$ cat src/rtl/aludec_pipe.sv
// Registered ALU control decoder with valid/ready handshake.
// Sequences DIV as DIV_STEPS beats and flags illegal encodings.
module aludec_pipe #(
  parameter int OPW       = 4,
  parameter int CTRLW     = 4,
  parameter int DIV_STEPS = 4
) (
  input  logic             clk,
  input  logic             reset_n,
  input  logic             flush,
  input  logic             in_valid,
  output logic             in_ready,
  input  logic [OPW-1:0]   op,
  input  logic [1:0]       aluop,
  output logic             out_valid,
  input  logic             out_ready,
  output logic [CTRLW-1:0] alucontrol,
  output logic [3:0]       div_step,
  output logic             div_last,
  output logic             illegal
);

  localparam logic [3:0] OP_AND   = 4'd0;
  localparam logic [3:0] OP_OR    = 4'd1;
  localparam logic [3:0] OP_NOR   = 4'd2;
  localparam logic [3:0] OP_ADD   = 4'd3;
  localparam logic [3:0] OP_SUB   = 4'd4;
  localparam logic [3:0] OP_MOVZ  = 4'd5;
  localparam logic [3:0] OP_LSL   = 4'd6;
  localparam logic [3:0] OP_LSR   = 4'd7;
  localparam logic [3:0] OP_DIV   = 4'd8;
  localparam logic [3:0] OP_SLT   = 4'd9;
  localparam logic [3:0] OP_LOAD  = 4'd10;
  localparam logic [3:0] OP_STORE = 4'd11;
  localparam logic [3:0] OP_ADDI  = 4'd12;
  localparam logic [3:0] OP_SUBI  = 4'd13;

  localparam logic [3:0] C_ADD  = 4'b0000;
  localparam logic [3:0] C_SUB  = 4'b0001;
  localparam logic [3:0] C_AND  = 4'b0010;
  localparam logic [3:0] C_OR   = 4'b0011;
  localparam logic [3:0] C_MOVZ = 4'b0100;
  localparam logic [3:0] C_DIV  = 4'b0101;
  localparam logic [3:0] C_SLT  = 4'b0110;
  localparam logic [3:0] C_NOR  = 4'b0111;
  localparam logic [3:0] C_LSL  = 4'b1000;
  localparam logic [3:0] C_LSR  = 4'b1001;

  localparam logic [3:0] LAST = 4'(DIV_STEPS - 1);

  logic [31:0] opx;
  logic        op_hi;
  logic [3:0]  op_lo;
  logic [3:0]  dec_ctrl;
  logic        dec_ill;
  logic        dec_div;
  logic        accept;
  logic        div_active;

  // Opcodes wider than 4 bits are illegal whenever any upper bit is set.
  assign opx   = 32'(op);
  assign op_hi = |opx[31:4];
  assign op_lo = opx[3:0];

  always_comb begin
    dec_ctrl = C_ADD;
    dec_ill  = 1'b0;
    dec_div  = 1'b0;
    unique case (aluop)
      2'b00: begin
        if (!op_hi && (op_lo == OP_LOAD ||
                       op_lo == OP_STORE ||
                       op_lo == OP_ADDI)) begin
          dec_ctrl = C_ADD;
        end else if (!op_hi && op_lo == OP_SUBI) begin
          dec_ctrl = C_SUB;
        end else begin
          dec_ctrl = 4'b0000;
          dec_ill  = 1'b1;
        end
      end
      2'b01: dec_ctrl = C_SUB;
      2'b10: begin
        if (op_hi) begin
          dec_ctrl = 4'b0000;
          dec_ill  = 1'b1;
        end else begin
          case (op_lo)
            OP_AND:  dec_ctrl = C_AND;
            OP_OR:   dec_ctrl = C_OR;
            OP_NOR:  dec_ctrl = C_NOR;
            OP_ADD:  dec_ctrl = C_ADD;
            OP_SUB:  dec_ctrl = C_SUB;
            OP_MOVZ: dec_ctrl = C_MOVZ;
            OP_LSL:  dec_ctrl = C_LSL;
            OP_LSR:  dec_ctrl = C_LSR;
            OP_SLT:  dec_ctrl = C_SLT;
            OP_DIV: begin
              dec_ctrl = C_DIV;
              dec_div  = 1'b1;
            end
            default: begin
              dec_ctrl = 4'b0000;
              dec_ill  = 1'b1;
            end
          endcase
        end
      end
      default: begin
        dec_ctrl = 4'b0000;
        dec_ill  = 1'b1;
      end
    endcase
  end

  assign in_ready = !flush &&
                    (!out_valid || (out_ready && div_last));
  assign accept   = in_valid && in_ready;

  always_ff @(posedge clk or negedge reset_n) begin
    if (!reset_n) begin
      out_valid  <= 1'b0;
      alucontrol <= '0;
      div_step   <= '0;
      div_last   <= 1'b0;
      illegal    <= 1'b0;
      div_active <= 1'b0;
    end else if (flush) begin
      out_valid  <= 1'b0;
      div_active <= 1'b0;
      div_step   <= '0;
      div_last   <= 1'b0;
      illegal    <= 1'b0;
    end else if (accept) begin
      out_valid  <= 1'b1;
      alucontrol <= CTRLW'(dec_ctrl);
      div_step   <= '0;
      div_last   <= !dec_div || (LAST == 4'd0);
      illegal    <= dec_ill;
      div_active <= dec_div;
    end else if (out_valid && out_ready) begin
      if (div_active && !div_last) begin
        div_step <= div_step + 4'd1;
        div_last <= (div_step + 4'd1) == LAST;
      end else begin
        out_valid  <= 1'b0;
        div_active <= 1'b0;
        div_step   <= '0;
      end
    end
  end

endmodule

$ cat config.mk
export PLATFORM = asap7
export DESIGN_NAME = aludec_pipe
export DESIGN_NICKNAME = d
export VERILOG_FILES = /design/src/rtl/aludec_pipe.sv
export SDC_FILE = /design/constraint.sdc
export NUM_CORES = 1
export LEC_CHECK = 0
export BUFFER_PORTS_ARGS = -buffer_cell BUFx2_ASAP7_75t_R
export CAP_MARGIN = 10
export CORE_MARGIN = 1
export CORE_UTILIZATION = 53
export CORNER = TC
export CTS_CLUSTER_SIZE = 20
export DETAILED_ROUTE_END_ITERATION = 8
export MAX_ROUTING_LAYER = M5
export PLACE_DENSITY = 0.8
export SYNTH_ARGS = -nofsm -noshare
export SYNTH_HDL_FRONTEND = slang
export SYNTH_SLANG_ARGS = --single-unit
$ cat constraint.sdc
# times in ps, capacitances in fF
create_clock -name clk -period 220 [get_ports clk]
set_input_delay 22 -clock clk [delete_from_list [all_inputs] [get_ports clk]]
set_output_delay 22 -clock clk [all_outputs]
set_load 5 [all_outputs]
## Word level (Yosys, flattened, before mapping)

Index checks and enable logic that the tools add are counted.

| storage, ports and cells | value |
|---|---|
| bits in registers | 12 |
| bits of input ports | 11 |
| output and inout port bits | 12 |
| logic and storage cells | 72 |

| operators by class | value |
|---|---|
| $add $sub $neg | 1 |
| eq/ne operators | 17 |
| muxes and demuxes | 26 |
| bitwise logic cells | 1 |
| reductions and logical operators | 21 |

Operators with widths:

| cell | number |
|---|---|
| case mux 4 bit (9 select lines) | 1 |
| equality test 4 bit, second input constant | 6 |
| 2-to-1 mux 1 bit | 19 |
| equality test 4 x 3 -> 1 bit, second input constant | 4 |
| 2-to-1 mux 4 bit | 4 |
| equality test 4 x 2 -> 1 bit, second input constant | 3 |
| case mux 4 bit (3 select lines) | 1 |
| OR reduction 10 bit | 1 |
| AND reduction 2 bit | 3 |
| nonzero test 3 bit | 2 |
| logical AND 1 bit | 5 |
| adder 4 x 1 -> 4 bit, second input constant | 1 |
| equality test 4 x 1 -> 1 bit, second input constant | 1 |
| zero test 1 bit | 4 |
| zero test 4 bit | 1 |
| logical OR 1 bit | 3 |
| != test 3 bit, second input constant | 1 |
| case mux 1 bit (3 select lines) | 1 |
| equality test 2 x 1 -> 1 bit, second input constant | 1 |
| equality test 2 bit, second input constant | 1 |
| zero test 2 bit | 1 |
| nonzero test 2 bit | 1 |
| inverter 1 bit | 1 |

## Depth between registers and ports, before layout

Gate-level depths: netlist of the first run.

| logic depth | value |
|---|---|
| word-level depth | 7 |
| gate-level depth with buffers | 5 |
| gate-level depth less buffers | 4 |

## Worst setup path before layout of the first run

Ideal clock, no wire load.

| timing path | value |
|---|---|
| kind | register -> register |
| start point | reg div_last |
| end point | reg div_active |
| library setup time | 18.8 ps |
| arrival time | 193.3 ps |
| path slack | 7.9 ps |
| cell stages (with the launch flop) | 6 |
| path buffers | 1 |
| period minus slack after synthesis | 212.1 ps |
| cell sequence | DFFASRHQNx1 -> INVx3 -> AO21x1 -> BUFx6f -> AND3x2 -> OA21x2 |

| on the way | value |
|---|---|
| longest elaborated chain between the ends | 6 |

RTL lines:

| element | RTL line | source |
|---|---|---|
| from (decl) | 19 | `output logic div_last,` |
| from (signal assigned) | 138 | `div_last <= !dec_div \|\| (LAST == 4'd0);` |
| logical AND 1 bit | 117 | `(!out_valid \|\| (out_ready && div_last));` |
| logical OR 1 bit | 117 |  |
| logical AND 1 bit | 116 | `assign in_ready = !flush &&` |
| logical AND 1 bit | 118 | `assign accept = in_valid && in_ready;` |
| != test 3 bit (no source line), or another cell as far along | - |  |
| AND reduction 2 bit (no source line) / 2-to-1 mux 1 bit (equally long branches) | - |  |
| to (signal assigned) | 140 | `div_active <= dec_div;` |
| to (decl) | 58 | `logic div_active;` |

Several ways; a longest one is shown, not always the timed one.
A chain may end at the register's enable or synchronous reset.

## Final worst setup path of the first run

| timing path | value |
|---|---|
| start point | reg div_last |
| end point | out in_ready |

| on the way | value |
|---|---|
| longest elaborated chain between the ends | 3 |

RTL lines:

| element | RTL line | source |
|---|---|---|
| logical AND 1 bit | 117 |  |
| logical OR 1 bit | 117 |  |
| logical AND 1 bit | 116 |  |
| to (decl) | 12 | `output logic in_ready,` |

No other way between the ends.

==> results of run 1 <==
-- cell type report --
| cell class | instances | area, um^2 |
|---|---|---|
| clock buffers | 4 | 0.394 |
| fillers | 123 | 5.50 |
| inverters | 19 | 0.875 |
| multi-input cells | 62 | 6.82 |
| flip-flops and latches | 12 | 4.55 |
| well taps | 34 | 0.991 |
| tie cells | 12 | 0.525 |
| repair buffers | 30 | 2.41 |
-- worst max-delay path: stages (launching register included) --
cell and delay [ps]:
DFFASRHQNx1_ASAP7_75t_R 68, INVx3_ASAP7_75t_R 10, AO21x2_ASAP7_75t_R 26, BUFx6f_ASAP7_75t_R 18, AND2x4_ASAP7_75t_R 17, BUFx6f_ASAP7_75t_R 18
-- through the flow --
stage	std cells	setup slack, ps	utilization (%)	hold slack (ps)
floorplan	108	7.93	-	0.837
global placement	165	13.3	71.2	27.8
detailed placement	165	11.8	71.2	28.1
CTS	173	-2.16	75.1	8.97
global route	173	-8.14	75.1	7.63
finish	173	-2.31	75.1	9.31
-- cells by family (layout without fill, tap and decap cells) --
family                    after synthesis  count (layout)
DFF                                    12              12
AOI/OAI and AO/OA                      32              32
buffers and inverters                  22              53
other                                   1              12
and+or+nand+nor                        28              28
xor gates and xnor gates                2               2
-- path summary, 6_finish.rpt --
check	from	end	slack, ps	depth (start not counted)
hold reg to reg	alucontrol[1]	alucontrol[1]	70	2
max in group asynchronous	reset_n	out_valid	192	3
min in group clk	flush	div_step[0]	10	3
setup reg to reg	div_last	alucontrol[0]	9	5
setup / recovery	div_last	in_ready	-2	5
hold / removal	reset_n	alucontrol[3]	9	3
-- what timing repair did --
action / in CTS / in global routing
endpoints found under the setup margin: 1 / 1
pin swaps: 1 / 0
setup buffers: 2 / 0
hold endpoints to repair: 12 / 0
hold buffers: 2 / 0
resized for setup: 5 / 0
-- sequential cells by signal, indices dropped and copies added, names as in the netlist --
register	cells
alucontrol	4
div_active	1
div_last	1
div_step	4
illegal	1
out_valid	1
-- cells in the final DEF, fill, tap and decap left out, types with 5 or more instances in the layout --
master,Yosys,final
BUFx2_ASAP7_75t_R,0,26
INVx1_ASAP7_75t_R,17,17
DFFASRHQNx1_ASAP7_75t_R,12,12
TIEHIx1_ASAP7_75t_R,1,12
OA21x2_ASAP7_75t_R,9,9
AO21x1_ASAP7_75t_R,8,7
OAI21x1_ASAP7_75t_R,7,7
BUFx3_ASAP7_75t_R,1,5
-- per-layer routing --
layer  up-vias  GRT usage, %
M3          62          11.3
M5           0          2.19
M2         524          16.4
M6           0             -
M7           -             -
M1         404             -
M4          12          2.14
-- report_power, final --
| part | switching [uW] | total (uW) | internal [uW] | leakage [uW] |
|---|---|---|---|---|
| logic | 34.0 | 60.9 | 26.9 | 0.0103 |
| clock network | 21.8 | 50.9 | 29.1 | 0.000443 |
| registers | 2.36 | 49.4 | 47.1 | 0.00182 |
-- Yosys cell counts --
cell	instances
OAI21x1_ASAP7_75t_R	7
AND3x2_ASAP7_75t_R	1
AOI21x1_ASAP7_75t_R	2
AO32x1_ASAP7_75t_R	3
AO21x1_ASAP7_75t_R	8
INVx1_ASAP7_75t_R	17
OR2x2_ASAP7_75t_R	2
DFFASRHQNx1_ASAP7_75t_R	12
TIEHIx1_ASAP7_75t_R	1
AND2x4_ASAP7_75t_R	1
AND3x1_ASAP7_75t_R	4
AND4x1_ASAP7_75t_R	1
AND5x2_ASAP7_75t_R	1
AND4x2_ASAP7_75t_R	1
XNOR2x2_ASAP7_75t_R	1
NOR2x2_ASAP7_75t_R	1
OR4x1_ASAP7_75t_R	2
INVx2_ASAP7_75t_R	1
AOI22x1_ASAP7_75t_R	1
AND2x2_ASAP7_75t_R	4
OA211x2_ASAP7_75t_R	1
OA21x2_ASAP7_75t_R	9
INVx3_ASAP7_75t_R	1
BUFx6f_ASAP7_75t_R	2
BUFx3_ASAP7_75t_R	1
NAND2x1_ASAP7_75t_R	4
XNOR2x1_ASAP7_75t_R	1
AND5x1_ASAP7_75t_R	2
OR3x1_ASAP7_75t_R	4
OA31x2_ASAP7_75t_R	1
==> metrics.yaml, run 1 <==
status: "finished, violations left"
violations_in_the_final_reports: "setup timing"
critPathLaunchType: "flop"
p_total_uw: 161
synthCells: 97
layout_worst_path_cycle_share_pct: 101
routedWlPerCell_um: 1.37
detail_route.wirelength.m2_um: 104
yosys_warnings: 1
first_global_vias: 943
clkSlewWorstSetupHoldPaths_ps: 23
dp.final_hpwl_um: 193
cts_inserted_buffers: 3
wl_m3_um: 106
hold_path.class: "in2async"
cell_taking_the_most_area_after_synthesis: "DFFASRHQNx1_ASAP7_75t_R"
die_h_um: 6.88
io-pin-count: 23
die_w_um: 6.88
placeableCoreArea_um2: 22.1
final_nets: 151
rsz_0062_raised_after_global_routing: "yes"
post_synth.cell_area_avg_um2: 0.130
start_util_pct: 57.1
routabilityCongestion: 0.511
cts_tree: "done"
synth_top_cell_area_share_pct: 36.1
static_power_due_to_leakage_uw: 0.0126
route.final.wire_length_um: 237
dieArea_um2: 47.3
maximum_number_of_pins_on_one_net_before_global_route_repair: 13
final-setup-viol-count: 1
synth_seq_area_share_pct: 36.1
clock_path_buffers: 2
htreeDepth: 1
floorplan_row_count: 17
arrival_ps: 200
yosys_cell_types: 30
skew_ps: 2.80
tritoncts_num_sinks: 12
top_achievable_clock_speed_mhz: 4500
numPortBuffers: 22
dr.max_layer_used: "M5"
timing.final.ws_setup_ps: -2.31
post_synth_xor_area_fraction_pct: 2.66
cap_viol_max_count: 0
ant_nets: 0
via_cell_ratio: 5.79
insertedDiodeCount: 0
critPathCaptureType: "primary output"
slew_viol_final: 0
synth-seq-cells: 12
setup_total_negative_slack_ps: -2.31
grt_first_pass_wirelength_um: 405
maxSlewHeadroom_pct: 81.3
combinational_family_with_the_most_area_after_synthesis: "compound AO/OA/AOI/OAI gates"
required_time_at_the_worst_slack_endpoint_ps: 198
power_per_cell_area_nw_per_um2: 9730
layout-area-overhead-vs-synth_pct: 31.5
place_area_um2: 15.7
dr_total_vias: 1002
final_layout_size_suffix_gt1_share_pct: 43.2
insertion_delay_of_the_later_clocked_pin_in_the_worst_skew_pair_ps: 41
critical_path_peak_fanout: 2
routed-wl-m4_um: 19
synth-simple-area-share_pct: 23.1
overflow: 0
clock_root_buffer: "BUFx2_ASAP7_75t_R"
final-hold-violation-count: 0
peakVddDrop_uv: 3690
post-route-drc-count: 0
synth_adder_area_share_pct: 0
global_router_s_overall_resource_usage_pct: 8.48
ys_top_cells_by_area: "DFFASRHQNx1_ASAP7_75t_R, OA21x2_ASAP7_75t_R, OAI21x1_ASAP7_75t_R"
max_slew.worst_pin.slew_ps: 59.9
dr.pass1.iters: 3
postLayoutCellArea_um2: 16.6
detail_route.iter0.violations: 40
synth_area_um2: 12.6
min_period_ps: 222
synth_compound_gate_area_share_pct: 27.8
crit_type: "reg2out"
Power figures use the tool's default switching activity.
==> run 2, diff against run 1 <==
==> constraint.sdc (replaced) <==
# times in ps, capacitances in fF
create_clock -name clk -period 220 [get_ports clk]
set_input_delay 11 -clock clk [delete_from_list [all_inputs] [get_ports clk]]
set_output_delay 11 -clock clk [all_outputs]
set_load 5 [all_outputs]
==> metrics.yaml, run 2 (synthesis gave the netlist of run 1 again) <==
status: "complete, no violations"
die_h_um: 6.88  # unchanged
placeableCoreArea_um2: 22.1  # unchanged
p_total_uw: 164  # +1.5%
route.final.wire_length_um: 255  # +7.6%
critPathCaptureType: "flop"
critical_path_peak_fanout: 5  # +3
dp.final_hpwl_um: 203  # +5.3%
via_cell_ratio: 6.00  # +3.6%
dr_total_vias: 1062  # +6.0%
slew_viol_final: 0  # unchanged
grt.busiest_layer: "M2"
floorplan_row_count: 17  # unchanged
routedWlPerCell_um: 1.44  # +5.2%
insertedDiodeCount: 0  # unchanged
arrival_ps: 239  # +39 ps
ant_nets: 0  # unchanged
hold_path.class: "in2reg"
io-pin-count: 23  # unchanged
dieArea_um2: 47.3  # unchanged
max_slew.worst_pin.slew_ps: 60.9  # +1.02 ps
grt_first_pass_wirelength_um: 426  # +5.2%
power_per_cell_area_nw_per_um2: 9700  # -0.30%
maxSlewHeadroom_pct: 81.0  # -0.32 points
final-setup-viol-count: 0  # -1
layout-area-overhead-vs-synth_pct: 33.8
start_util_pct: 57.1  # unchanged
detail_route.iter0.violations: 27  # -33%
global_router_s_overall_resource_usage_pct: 8.77  # +0.29 points
list_of_cells_traversed_by_the_critical_path: "INVx3, AO21x2, BUFx6f, BUFx3, AO21x1, OA31x2"
htreeDepth: 1  # unchanged
layout.cells.most_common: "BUFx2_ASAP7_75t_R"
critPathLaunchType: "flop"
peakVddDrop_uv: 3760  # +1.9%
static_power_due_to_leakage_uw: 0.0129  # +2.6%
cts_inserted_buffers: 3  # unchanged
overflow: 0  # unchanged
cts_tree: "done"
required_time_at_the_worst_slack_endpoint_ps: 246  # +48 ps
tritoncts_num_sinks: 12  # unchanged
dr.pass1.iters: 2  # -1
most-common-layout-cells: "BUFx2_ASAP7_75t_R, INVx1_ASAP7_75t_R, DFFASRHQNx1_ASAP7_75t_R, TIEHIx1_ASAP7_75t_R, OA21x2_ASAP7_75t_R"
clock_root_buffer: "BUFx2_ASAP7_75t_R"
routabilityCongestion: 0.510  # -0.18%
fillers: 125  # +1.6%
cap_viol_max_count: 0  # unchanged
largest_registers: "alucontrol: 4 flops, div_step: 4 flops"
final_nets: 155  # +2.6%
numPortBuffers: 22  # unchanged
groute.layer.m3.usage_pct: 13.1  # +1.8 points
clkSlewWorstSetupHoldPaths_ps: 22  # about the same
min_period_ps: 213  # -9.76 ps
setup_total_negative_slack_ps: 0  # +2.31 ps
post-route-drc-count: 0  # unchanged
clock_path_buffers: 2  # unchanged
insertion_delay_of_the_later_clocked_pin_in_the_worst_skew_pair_ps: 42  # about the same
skew_ps: 3.55  # +0.756 ps
top_achievable_clock_speed_mhz: 4700  # +4.6%
final-hold-violation-count: 0  # unchanged
first_global_vias: 1015  # +7.6%
final_layout_size_suffix_gt1_share_pct: 45.5  # +2.3 points
groute.layer.m2.usage_pct: 15.6  # -0.82 points
maximum_number_of_pins_on_one_net_before_global_route_repair: 13  # unchanged
die_w_um: 6.88  # unchanged
crit_type: "reg2reg"
cp_slowest_stage_delay_ps: 71  # +3 ps
m4_usage_pct: 2.57  # +0.43 points
cp_slowest_cell: "DFFASRHQNx1_ASAP7_75t_R"
rsz_0062_raised_after_global_routing: "no"
layout_worst_path_cycle_share_pct: 96.6  # -4.4 points
==> run 2: cell types whose count changed in the layout (fill, tap and decap cells not counted) <==
cell                 before  now
BUFx4f_ASAP7_75t_R        0    1
BUFx3_ASAP7_75t_R         5    7
BUFx6f_ASAP7_75t_R        2    1
AND2x2_ASAP7_75t_R        3    4
NAND2x1_ASAP7_75t_R       4    3
AND2x4_ASAP7_75t_R        2    1
NAND2x2_ASAP7_75t_R       0    1
BUFx2_ASAP7_75t_R        26   28
==> run 2: final cells by class <==
| type | instances | area, um^2 | share of cell area, % |
|---|---|---|---|
| well taps | 34 | 0.991 | 5.88 |
| flip-flops and latches | 12 | 4.55 | 27.0 |
| repair buffers | 34 | 2.70 | 16.0 |
| multi-input cells | 62 | 6.82 | 40.5 |
| tie cells | 12 | 0.525 | 3.11 |
| clock buffers | 4 | 0.394 | 2.34 |
| inverters | 19 | 0.875 | 5.19 |
==> run 2: critical path: cells and delay by family (launching register included) <==
| kind | cells | cell delay [ps] |
|---|---|---|
| AO/OA/AOI/OAI | 3 | 74 |
| flip-flops | 1 | 71 |
| buffers and inverters | 3 | 52 |
==> run 2: repair_timing <==
action	in CTS	in global routing
resized for setup	3	3
setup endpoints to repair	1	2
hold buffers	4	0
setup buffers	1	3
pin swaps	1	1
endpoints found under the hold margin	14	0
==> run 2: routing by layer <==
layer,up-vias,wire length [um]
M6,0,0
M7,-,0
M5,0,4
M3,82,128
M1,413,-
M4,12,29
M2,555,92
==> run 2: per-stage QoR <==
stage	utilization (%)	cells	instance area [um^2]	hold slack [ps]	setup WS (ps)
floorplan	-	108	13.1	-10.2	7.93
global placement	71.3	166	15.7	17.2	17.2
finish	76.4	177	16.9	0.579	7.45
CTS	74.7	174	16.5	0.178	0.791
detailed placement	71.3	166	15.7	17.0	14.0
global route	76.4	177	16.9	0.226	1.10
==> run 2: worst paths after layout <==
kind / startpoint / endpoint / slack, ps / depth (start not counted)
setup reg to reg: div_last / alucontrol[0] / 7 / 6
hold reg to reg: alucontrol[1] / alucontrol[1] / 69 / 2
min in group asynchronous: reset_n / alucontrol[3] / 14 / 4
hold / removal: aluop[0] / alucontrol[1] / 0.6 / 3
max in group asynchronous: reset_n / out_valid / 186 / 4
setup / recovery: div_last / alucontrol[0] / 7 / 6
==> run 2: report_power, final <==
part | leakage [uW] | internal [uW] | switching (uW) | total [uW]
clock network | 0.000443 | 29.1 | 21.7 | 50.8
registers | 0.00182 | 47.0 | 2.36 | 49.4
logic | 0.0106 | 28.1 | 35.3 | 63.3
==> run 3, diff against run 2 <==
==> constraint.sdc (replaced) <==
# times in ps, capacitances in fF
create_clock -name clk -period 220 [get_ports clk]
set_input_delay 11 -clock clk [delete_from_list [all_inputs] [get_ports clk]]
set_output_delay 11 -clock clk [all_outputs]
set_load 1 [all_outputs]
==> metrics.yaml, run 3 (synthesis gave the netlist of run 1 again) <==
final-setup-viol-count: 0  # unchanged
setup_total_negative_slack_ps: 0  # unchanged
regToRegStartpoint: "div_last"
wl_m3_um: 126  # -1.6%
routabilityCongestion: 0.510  # unchanged
worst-r2r-cell-count: 6  # unchanged
insertedDiodeCount: 0  # unchanged
crit_type: "reg2out"
post-route-drc-count: 0  # unchanged
min_period_ps: 214  # +1.14 ps
maximum_number_of_pins_on_one_net_before_global_route_repair: 13  # unchanged
required_time_at_the_worst_slack_endpoint_ps: 209  # -37 ps
cap_viol_max_count: 0  # unchanged
critPathBufInv: 3  # unchanged
skew_ps: 3.64  # +0.0894 ps
cts_tree: "done"
dp_slack_ps: 14.0  # unchanged
largest_registers: "alucontrol: 4 flops, div_step: 4 flops"
floorplan_row_count: 17  # unchanged
cp_slowest_stage_delay_ps: 69  # -2 ps
routedWlPerCell_um: 1.43  # -0.78%
cp_slowest_cell: "DFFASRHQNx1_ASAP7_75t_R"
dp.final_hpwl_um: 203  # unchanged
final_layout_size_suffix_gt1_share_pct: 45.5  # unchanged
list_of_cells_traversed_by_the_critical_path: "INVx3, AO21x2, BUFx6f, AND2x2, BUFx3"
dr.pass1.iters: 2  # unchanged
critical_path_peak_fanout: 4  # -1
worst_r2r_setup_slack_ps: 7  # about the same
clkSlewWorstSetupHoldPaths_ps: 22  # about the same
cpLargestDelayFamily: "flip-flops"
detail_route.iter0.violations: 20  # -26%
layout_worst_path_cycle_share_pct: 97.1  # +0.52 points
postLayoutCellArea_um2: 16.8  # -0.17%
most-common-layout-cells: "BUFx2_ASAP7_75t_R, INVx1_ASAP7_75t_R, DFFASRHQNx1_ASAP7_75t_R, TIEHIx1_ASAP7_75t_R, OA21x2_ASAP7_75t_R"
dr_total_vias: 1064  # +0.19%
top_achievable_clock_speed_mhz: 4680  # -0.53%
routed-wl-m4_um: 26  # -10%
cts_inserted_buffers: 3  # unchanged
fillers: 125  # unchanged
max_slew.worst_pin.slew_ps: 60.9  # +0.00360 ps
route.final.wire_length_um: 253  # -0.78%
worst_min_delay_path_startpoint: "aluop[0]"
placeableCoreArea_um2: 22.1  # unchanged
place_area_um2: 15.7  # unchanged
clock_root_buffer: "BUFx2_ASAP7_75t_R"
hold_path_cell_cnt: 3  # unchanged
detail_route.wirelength.m2_um: 96  # +4.3%
via_cell_ratio: 6.01  # +0.19%
ff_latch_area_um2: 4.55  # unchanged
global_router_s_overall_resource_usage_pct: 8.77  # unchanged
die_w_um: 6.88  # unchanged
io-pin-count: 23  # unchanged
p_total_uw: 156  # -4.6%
layout.cells.most_common: "BUFx2_ASAP7_75t_R"
tritoncts_num_sinks: 12  # unchanged
critPathCaptureType: "primary output"
ant_nets: 0  # unchanged
min_to: "alucontrol[1]"
dp.cells: 166  # unchanged
first_global_vias: 1020  # +0.49%
htreeDepth: 1  # unchanged
multi_input_area_um2: 6.82  # unchanged
rsz_0062_raised_after_global_routing: "yes"
dieArea_um2: 47.3  # unchanged
maxSlewHeadroom_pct: 81.0  # about the same
layout-area-overhead-vs-synth_pct: 33.6
insertion_delay_of_the_later_clocked_pin_in_the_worst_skew_pair_ps: 42  # about the same
final_nets: 155  # unchanged
crit-reg2reg-capture: "alucontrol[0]"
static_power_due_to_leakage_uw: 0.0129  # -0.28%
final-hold-violation-count: 0  # unchanged
critPathLaunchType: "flop"
numPortBuffers: 22  # unchanged
stdcell_count: 177  # unchanged
overflow: 0  # unchanged
die_h_um: 6.88  # unchanged
clock_path_buffers: 2  # unchanged
arrival_ps: 203  # -36 ps
timing.final.ws_setup_ps: 6.31  # -1.14 ps
grt_first_pass_wirelength_um: 426  # unchanged
hold_path.class: "in2reg"
peakVddDrop_uv: 3690  # -1.9%
power_per_cell_area_nw_per_um2: 9270  # -4.4%
status: "complete, no violations"
start_util_pct: 57.1  # unchanged
slew_viol_final: 0  # unchanged
[run 3: cell types whose count changed in the layout (fill, tap and decap cells not counted)]
cell and delta:
BUFx3_ASAP7_75t_R +1, BUFx4f_ASAP7_75t_R -1
[run 3: worst min-delay path, delay by kind of cell]
kind,cells,cell delay (ps)
AND/OR/NAND/NOR,1,19
buffers and inverters,1,18
AO/OA/AOI/OAI,1,9
[run 3: routing by layer]
metal	vias to the layer above	share of wire (%)	global-route usage [%]
M1	413	-	-
M2	567	38	15.6
M3	72	50	13.1
M4	12	10	2.57
M5	0	1.6	1.58
M6	0	0	-
M7	-	0	-
[run 3: repair_timing]
item / in CTS / in global routing
pin swaps: 1 / 1
hold buffers: 4 / 0
endpoints found under the hold margin: 14 / 0
setup buffers: 1 / 2
gates resized for setup: 1 / 3
setup endpoints to repair: 1 / 1
[run 3: worst max-delay path by stage]
stage               slack, ps      start  cells past startpoint          end
floorplan                  20   div_last                      5   div_active
global placement           17  out_valid                      5  div_step[2]
detailed placement         14  out_valid                      5  div_step[2]
CTS                         3   div_last                      5     in_ready
global route             -0.8   div_last                      5     in_ready
finish                      6   div_last                      5     in_ready
[run 3: area by class of cell]
class	count	area share, %
multi-input cells	62	40.6
flip-flops and latches	12	27.0
repair buffers	34	15.9
well taps	34	5.89
inverters	19	5.20
tie cells	12	3.12
clock buffers	4	2.34
[run 3: power breakdown]
part	switching [uW]	internal [uW]	leakage, uW
logic	28.1	27.7	0.0106
clock network	21.7	29.1	0.000443
registers	2.36	47.0	0.00182
total	52.2	104	0.0129
[run 3: metrics by stage]
step                hold WS, ps  util (%)
finish                    0.724      76.3
global route              0.226      76.3
CTS                       0.178      74.9
detailed placement         17.0      71.3
global placement           17.2      71.3
floorplan                 -10.2         -
